--- src/rtl/board_input_conditioner_if.sv ---
// rtl/board_input_conditioner_if.sv - raw board inputs and conditioned processor-facing outputs
interface board_input_conditioner_if;
  logic [4:0]  in0_switches;
  logic [4:0]  in1_switches;
  logic [3:0]  buttons;
  logic [31:0] proc_in0;
  logic [31:0] proc_in1;
  logic [31:0] proc_in2;
  logic [3:0]  btn_press;

  modport master (
    output in0_switches, in1_switches, buttons,
    input  proc_in0, proc_in1, proc_in2, btn_press
  );

  modport slave (
    input  in0_switches, in1_switches, buttons,
    output proc_in0, proc_in1, proc_in2, btn_press
  );
endinterface

--- src/rtl/board_input_conditioner.sv ---
// rtl/board_input_conditioner.sv - synchronise and debounce 14 board input bits, emit button press pulses
module board_input_conditioner #(
  parameter int SYNC_STAGES     = 2,
  parameter int DEBOUNCE_CYCLES = 16
) (
  input  logic                       clk,
  input  logic                       rst_n,
  board_input_conditioner_if.slave   bus
);
  localparam int CNT_W = (DEBOUNCE_CYCLES > 1) ? $clog2(DEBOUNCE_CYCLES) : 1;
  localparam int NCH   = 14;
  localparam logic [CNT_W-1:0] CNT_MAX = CNT_W'(DEBOUNCE_CYCLES - 1);

  // Channel layout: [4:0] bank 0, [9:5] bank 1, [13:10] buttons.
  logic [NCH-1:0]   raw;
  logic [NCH-1:0]   sync_q [SYNC_STAGES];
  logic [NCH-1:0]   sync_val;
  logic [NCH-1:0]   stable_q;
  logic [NCH-1:0]   stable_d;
  logic [CNT_W-1:0] cnt_q  [NCH];
  logic [CNT_W-1:0] cnt_d  [NCH];
  logic [3:0]       press_q;

  assign raw      = {bus.buttons, bus.in1_switches, bus.in0_switches};
  assign sync_val = sync_q[SYNC_STAGES-1];

  always_comb begin
    stable_d = stable_q;
    for (int ch = 0; ch < NCH; ch++) begin
      cnt_d[ch] = '0;
      if (sync_val[ch] != stable_q[ch]) begin
        if (cnt_q[ch] == CNT_MAX)
          stable_d[ch] = sync_val[ch];
        else
          cnt_d[ch] = cnt_q[ch] + CNT_W'(1);
      end
    end
  end

  always_ff @(posedge clk or negedge rst_n) begin
    if (!rst_n) begin
      for (int s = 0; s < SYNC_STAGES; s++)
        sync_q[s] <= '0;
      for (int ch = 0; ch < NCH; ch++)
        cnt_q[ch] <= '0;
      stable_q <= '0;
      press_q  <= '0;
    end else begin
      sync_q[0] <= raw;
      for (int s = 1; s < SYNC_STAGES; s++)
        sync_q[s] <= sync_q[s-1];
      for (int ch = 0; ch < NCH; ch++)
        cnt_q[ch] <= cnt_d[ch];
      stable_q <= stable_d;
      // Pulse on the same edge the debounced button rises; drops the following edge.
      press_q  <= stable_d[13:10] & ~stable_q[13:10];
    end
  end

  assign bus.proc_in0  = {27'b0, stable_q[4:0]};
  assign bus.proc_in1  = {27'b0, stable_q[9:5]};
  assign bus.proc_in2  = {28'b0, stable_q[13:10]};
  assign bus.btn_press = press_q;
endmodule

--- src/flat_wrapper.sv ---
// flat-port wrapper written by rule: the top's interface ports become plain ports
module board_input_conditioner_flat 
#(
  parameter int SYNC_STAGES     = 2,
  parameter int DEBOUNCE_CYCLES = 16
)
  (clk, rst_n, bus_in0_switches, bus_in1_switches, bus_buttons, bus_proc_in0, bus_proc_in1, bus_proc_in2, bus_btn_press);
  board_input_conditioner_if bus_i ();
  input  logic clk;
  input  logic rst_n;
  input wire logic [$bits(bus_i.in0_switches)-1:0] bus_in0_switches;
  input wire logic [$bits(bus_i.in1_switches)-1:0] bus_in1_switches;
  input wire logic [$bits(bus_i.buttons)-1:0] bus_buttons;
  output wire logic [$bits(bus_i.proc_in0)-1:0] bus_proc_in0;
  output wire logic [$bits(bus_i.proc_in1)-1:0] bus_proc_in1;
  output wire logic [$bits(bus_i.proc_in2)-1:0] bus_proc_in2;
  output wire logic [$bits(bus_i.btn_press)-1:0] bus_btn_press;
  assign bus_i.in0_switches = bus_in0_switches;
  assign bus_i.in1_switches = bus_in1_switches;
  assign bus_i.buttons = bus_buttons;
  assign bus_proc_in0 = bus_i.proc_in0;
  assign bus_proc_in1 = bus_i.proc_in1;
  assign bus_proc_in2 = bus_i.proc_in2;
  assign bus_btn_press = bus_i.btn_press;
  board_input_conditioner #(.SYNC_STAGES(SYNC_STAGES), .DEBOUNCE_CYCLES(DEBOUNCE_CYCLES)) u_core (.clk(clk), .rst_n(rst_n), .bus(bus_i));
endmodule
--- config.mk ---
export PLATFORM = asap7
export DESIGN_NAME = board_input_conditioner_flat
export DESIGN_NICKNAME = d
export VERILOG_FILES = /design/src/rtl/board_input_conditioner_if.sv /design/src/rtl/board_input_conditioner.sv /design/src/flat_wrapper.sv
export SDC_FILE = /design/constraint.sdc
export NUM_CORES = 1
export LEC_CHECK = 0
export BUFFER_PORTS_ARGS = -buffer_cell BUFx2_ASAP7_75t_R
export CAP_MARGIN = 20
export CORE_AREA = 1.2 1.2 14.1 14.3
export CORNER = WC
export CTS_CLUSTER_SIZE = 40
export DETAILED_ROUTE_END_ITERATION = 16
export DIE_AREA = 0 0 15.3 15.5
export PLACE_DENSITY = 0.7
export SLEW_MARGIN = 20
export SYNTH_ARGS = -nofsm -noshare
export SYNTH_HDL_FRONTEND = slang
export SYNTH_SLANG_ARGS = --single-unit
--- constraint.sdc ---
# times in ps, capacitances in fF
create_clock -name clk -period 895 [get_ports clk]
set_clock_uncertainty 20 [all_clocks]
set_input_delay 44.75 -clock clk [delete_from_list [all_inputs] [get_ports clk]]
set_output_delay 44.75 -clock clk [all_outputs]
set_load 0.5 [all_outputs]
==> impl_metrics.tcl <==
set metrics [dict create \
    status "complete, no violations" \
    slowest_delay_ps 117 \
    startpoint_type "register" \
    drtPass1Iterations 2 \
    cts.sinks 102 \
    cts.clk_slew.worst_paths_ps 42 \
    synth_top_area_share_pct 59.4 \
    wl_per_cell_microns 1.39 \
    leakage_nw 667 \
    synth_most_common_cell "DFFASRHQNx1" \
    syn-cell-area_sq_um 65.1 \
    cts_tree "done" \
    grt_pass1_wl_microns 1660 \
    viasPerCell 5.28 \
    synth-main-ff-cell "DFFASRHQNx1" \
    crit_path_end_kind "output pin" \
    crit_slowest_cell "DFFASRHQNx1" \
    cp_cell_sequence "INVx1, BUFx2" \
    setup_tns_ps 0 \
    power.density_nw_per_um2 2140 \
    ys_types 17 \
    fillers 786 \
    busiest_layer "M3" \
    syn_avg_cell_area_sq_um 0.161 \
    seq_area_frac_synth_pct 59.4 \
    setup_violations 0 \
    clockBufferDepth 2 \
    worst_slew_pin_slew_ps 203 \
    max-cap-violations 0 \
    yosys-top-cells-count "DFFASRHQNx1, BUFx2, INVx1" \
    use_m4_pct 2.52 \
    grt_pass1_vias 3758 \
    fin_nets 624 \
    htree_levels 3 \
    cts-root-buf "BUFx4" \
    ios 116 \
    grt_max_degree 57 \
    die_area_sq_um 237 \
    crit_required_ps 830 \
    rr_worst_depth 3 \
    fp-row-count 47 \
    worstSetupPathType "register to output pin" \
    grtUsagem3_pct 10.9 \
    synth_area_leaders "DFFASRHQNx1, BUFx2, XOR2x2" \
    final_layout_size_suffix_gt1_share_pct 30.5 \
    max_freq_mhz 3010 \
    hp-class "primary input to async pin" \
    core_area_sq_um 163 \
    place.detailed.hpwl_microns 708 \
    syn_inst 404 \
    use_m2_pct 9.66 \
    die_h_microns 15.5 \
    port_buffers 33 \
    dieWidth_microns 15.3 \
    dpl.cell_count 632 \
    post-route-min-period_ps 332 \
    finalMaxSlewViolations 0 \
    drc_errors 0 \
    ys_seq_elements 102 \
    clk_latency_ps 96 \
    fin_cells 707 \
    hold_viol 0 \
    routed_wl_microns 981 \
    gr-total-overflow 0 \
    area_delta_synth_final_pct 21.0 \
    track_usage_pct 5.34 \
    min_period_over_period_pct 37.1 \
    final_antenna_net_count 0 \
    routabilityCongestion 0.509 \
    synth_top_cell_by_area "DFFASRHQNx1" \
    drt_iter0_drc 103 \
    arrival_ps 267 \
    start_util_pct 39.9 \
    antenna_cells 0 \
    path_max_fanout 4 \
    async_flop_share_pct 100 \
    cts_buffers 9 \
    num_vias 3732 \
    ys_warn_count 1 \
    vdd_drop_max_v 0.000620 \
    rsz0062_at_grt "false" \
    relSlewSlack_pct 36.4 \
]
## cells by family after synthesis
kind of cell / share of synthesized area, %
buffers and inverters: 12.3
AND/OR/NAND/NOR: 14.4
flip-flops: 59.4
AO/OA/AOI/OAI: 6.86
XOR/XNOR: 6.90
other: 0.134
## flip-flops by register name (all words and copies together), names as in the netlist
signal,flops
u_core.cnt_q,56
u_core.stable_q,14
u_core.sync_q,14
u_core.sync_val,14
u_core.bus.btn_press,4
## where the power goes
group          switching, W   total, W  leakage, nW  internal, W
Clock             0.0000324  0.0000647         36.2    0.0000322
Combinational     0.0000102  0.0000219          416    0.0000113
Sequential       0.00000535  0.0000816          215    0.0000760
Total             0.0000480   0.000168          667     0.000120
## layout by cell type (no fill, tap or decap)
master | Yosys | layout
AND2x2 | 28 | 28
AND3x1 | 24 | 24
AND3x2 | 4 | 4
AOI21x1 | 8 | 8
BUFx10 | 0 | 3
BUFx2 | 82 | 91
BUFx3 | 0 | 1
BUFx4 | 0 | 10
BUFx8 | 0 | 3
DFFASRHQNx1 | 102 | 102
INVx1 | 46 | 46
INVx3 | 0 | 1
NAND2x1 | 20 | 20
NOR2x1 | 4 | 4
OA21x2 | 14 | 14
OAI21x1 | 18 | 18
OR3x1 | 10 | 10
OR3x2 | 4 | 4
OR4x1 | 10 | 10
TIEHIx1 | 1 | 102
TIELOx1 | 1 | 82
XOR2x2 | 28 | 28
## path summary, 6_finish.rpt
path	start	to	slack, ps
min in group clk	bus_in0_switches[0]	u_core.sync_q[14]	27
hold reg to reg	u_core.sync_q[20]	u_core.sync_val[6]	43
hold / removal	rst_n	u_core.cnt_q[33]	10
setup / recovery	u_core.stable_q[11]	bus_proc_in2[1]	563
max in group asynchronous	rst_n	u_core.cnt_q[0]	760
setup reg to reg	u_core.cnt_q[8]	u_core.bus.btn_press[1]	578
## what timing repair did
action,in CTS,in global routing
hold buffers,59,0
setup buffers,0,0
endpoints found under the hold margin,70,0
## final cells by class
type	instances	area (sq um)	area share [%]
Clock inverter	1	0.0729	0.0926
Tap cell	94	2.74	3.48
Timing Repair Buffer	93	6.93	8.80
Clock buffer	15	1.95	2.48
Inverter	46	2.01	2.56
Sequential cell	102	38.7	49.1
Tie cell	184	8.05	10.2
Multi-Input combinational cell	172	18.3	23.3
## metrics by stage
step	total power, W	cell area (sq um)	hold WS, ps	utilization, %	setup slack (ps)
floorplan	0.000102	73.0	-3.50	-	594
global placement	0.000101	72.3	31.6	44.3	590
detailed placement	0.000102	72.3	31.7	44.3	583
CTS	0.000169	78.7	12.2	48.3	558
global route	0.000175	78.7	6.48	48.3	545
finish	0.000168	78.7	9.95	48.3	563
## critical path: cells and delay by family, from the launching register on
family	cells	cell delay (ps)
DFF	1	117
buffers and inverters	2	53
## metal layers
layer / routed length [microns] / part of all wire, % / vias up
M6: 0 / 0 / 0
M3: 498 / 51 / 198
M4: 89 / 9.1 / 89
M5: 82 / 8.4 / 0
M2: 311 / 32 / 2034
M1: - / - / 1411
M7: 0 / 0 / -
No activity file was read; power rests on OpenSTA's default activity.
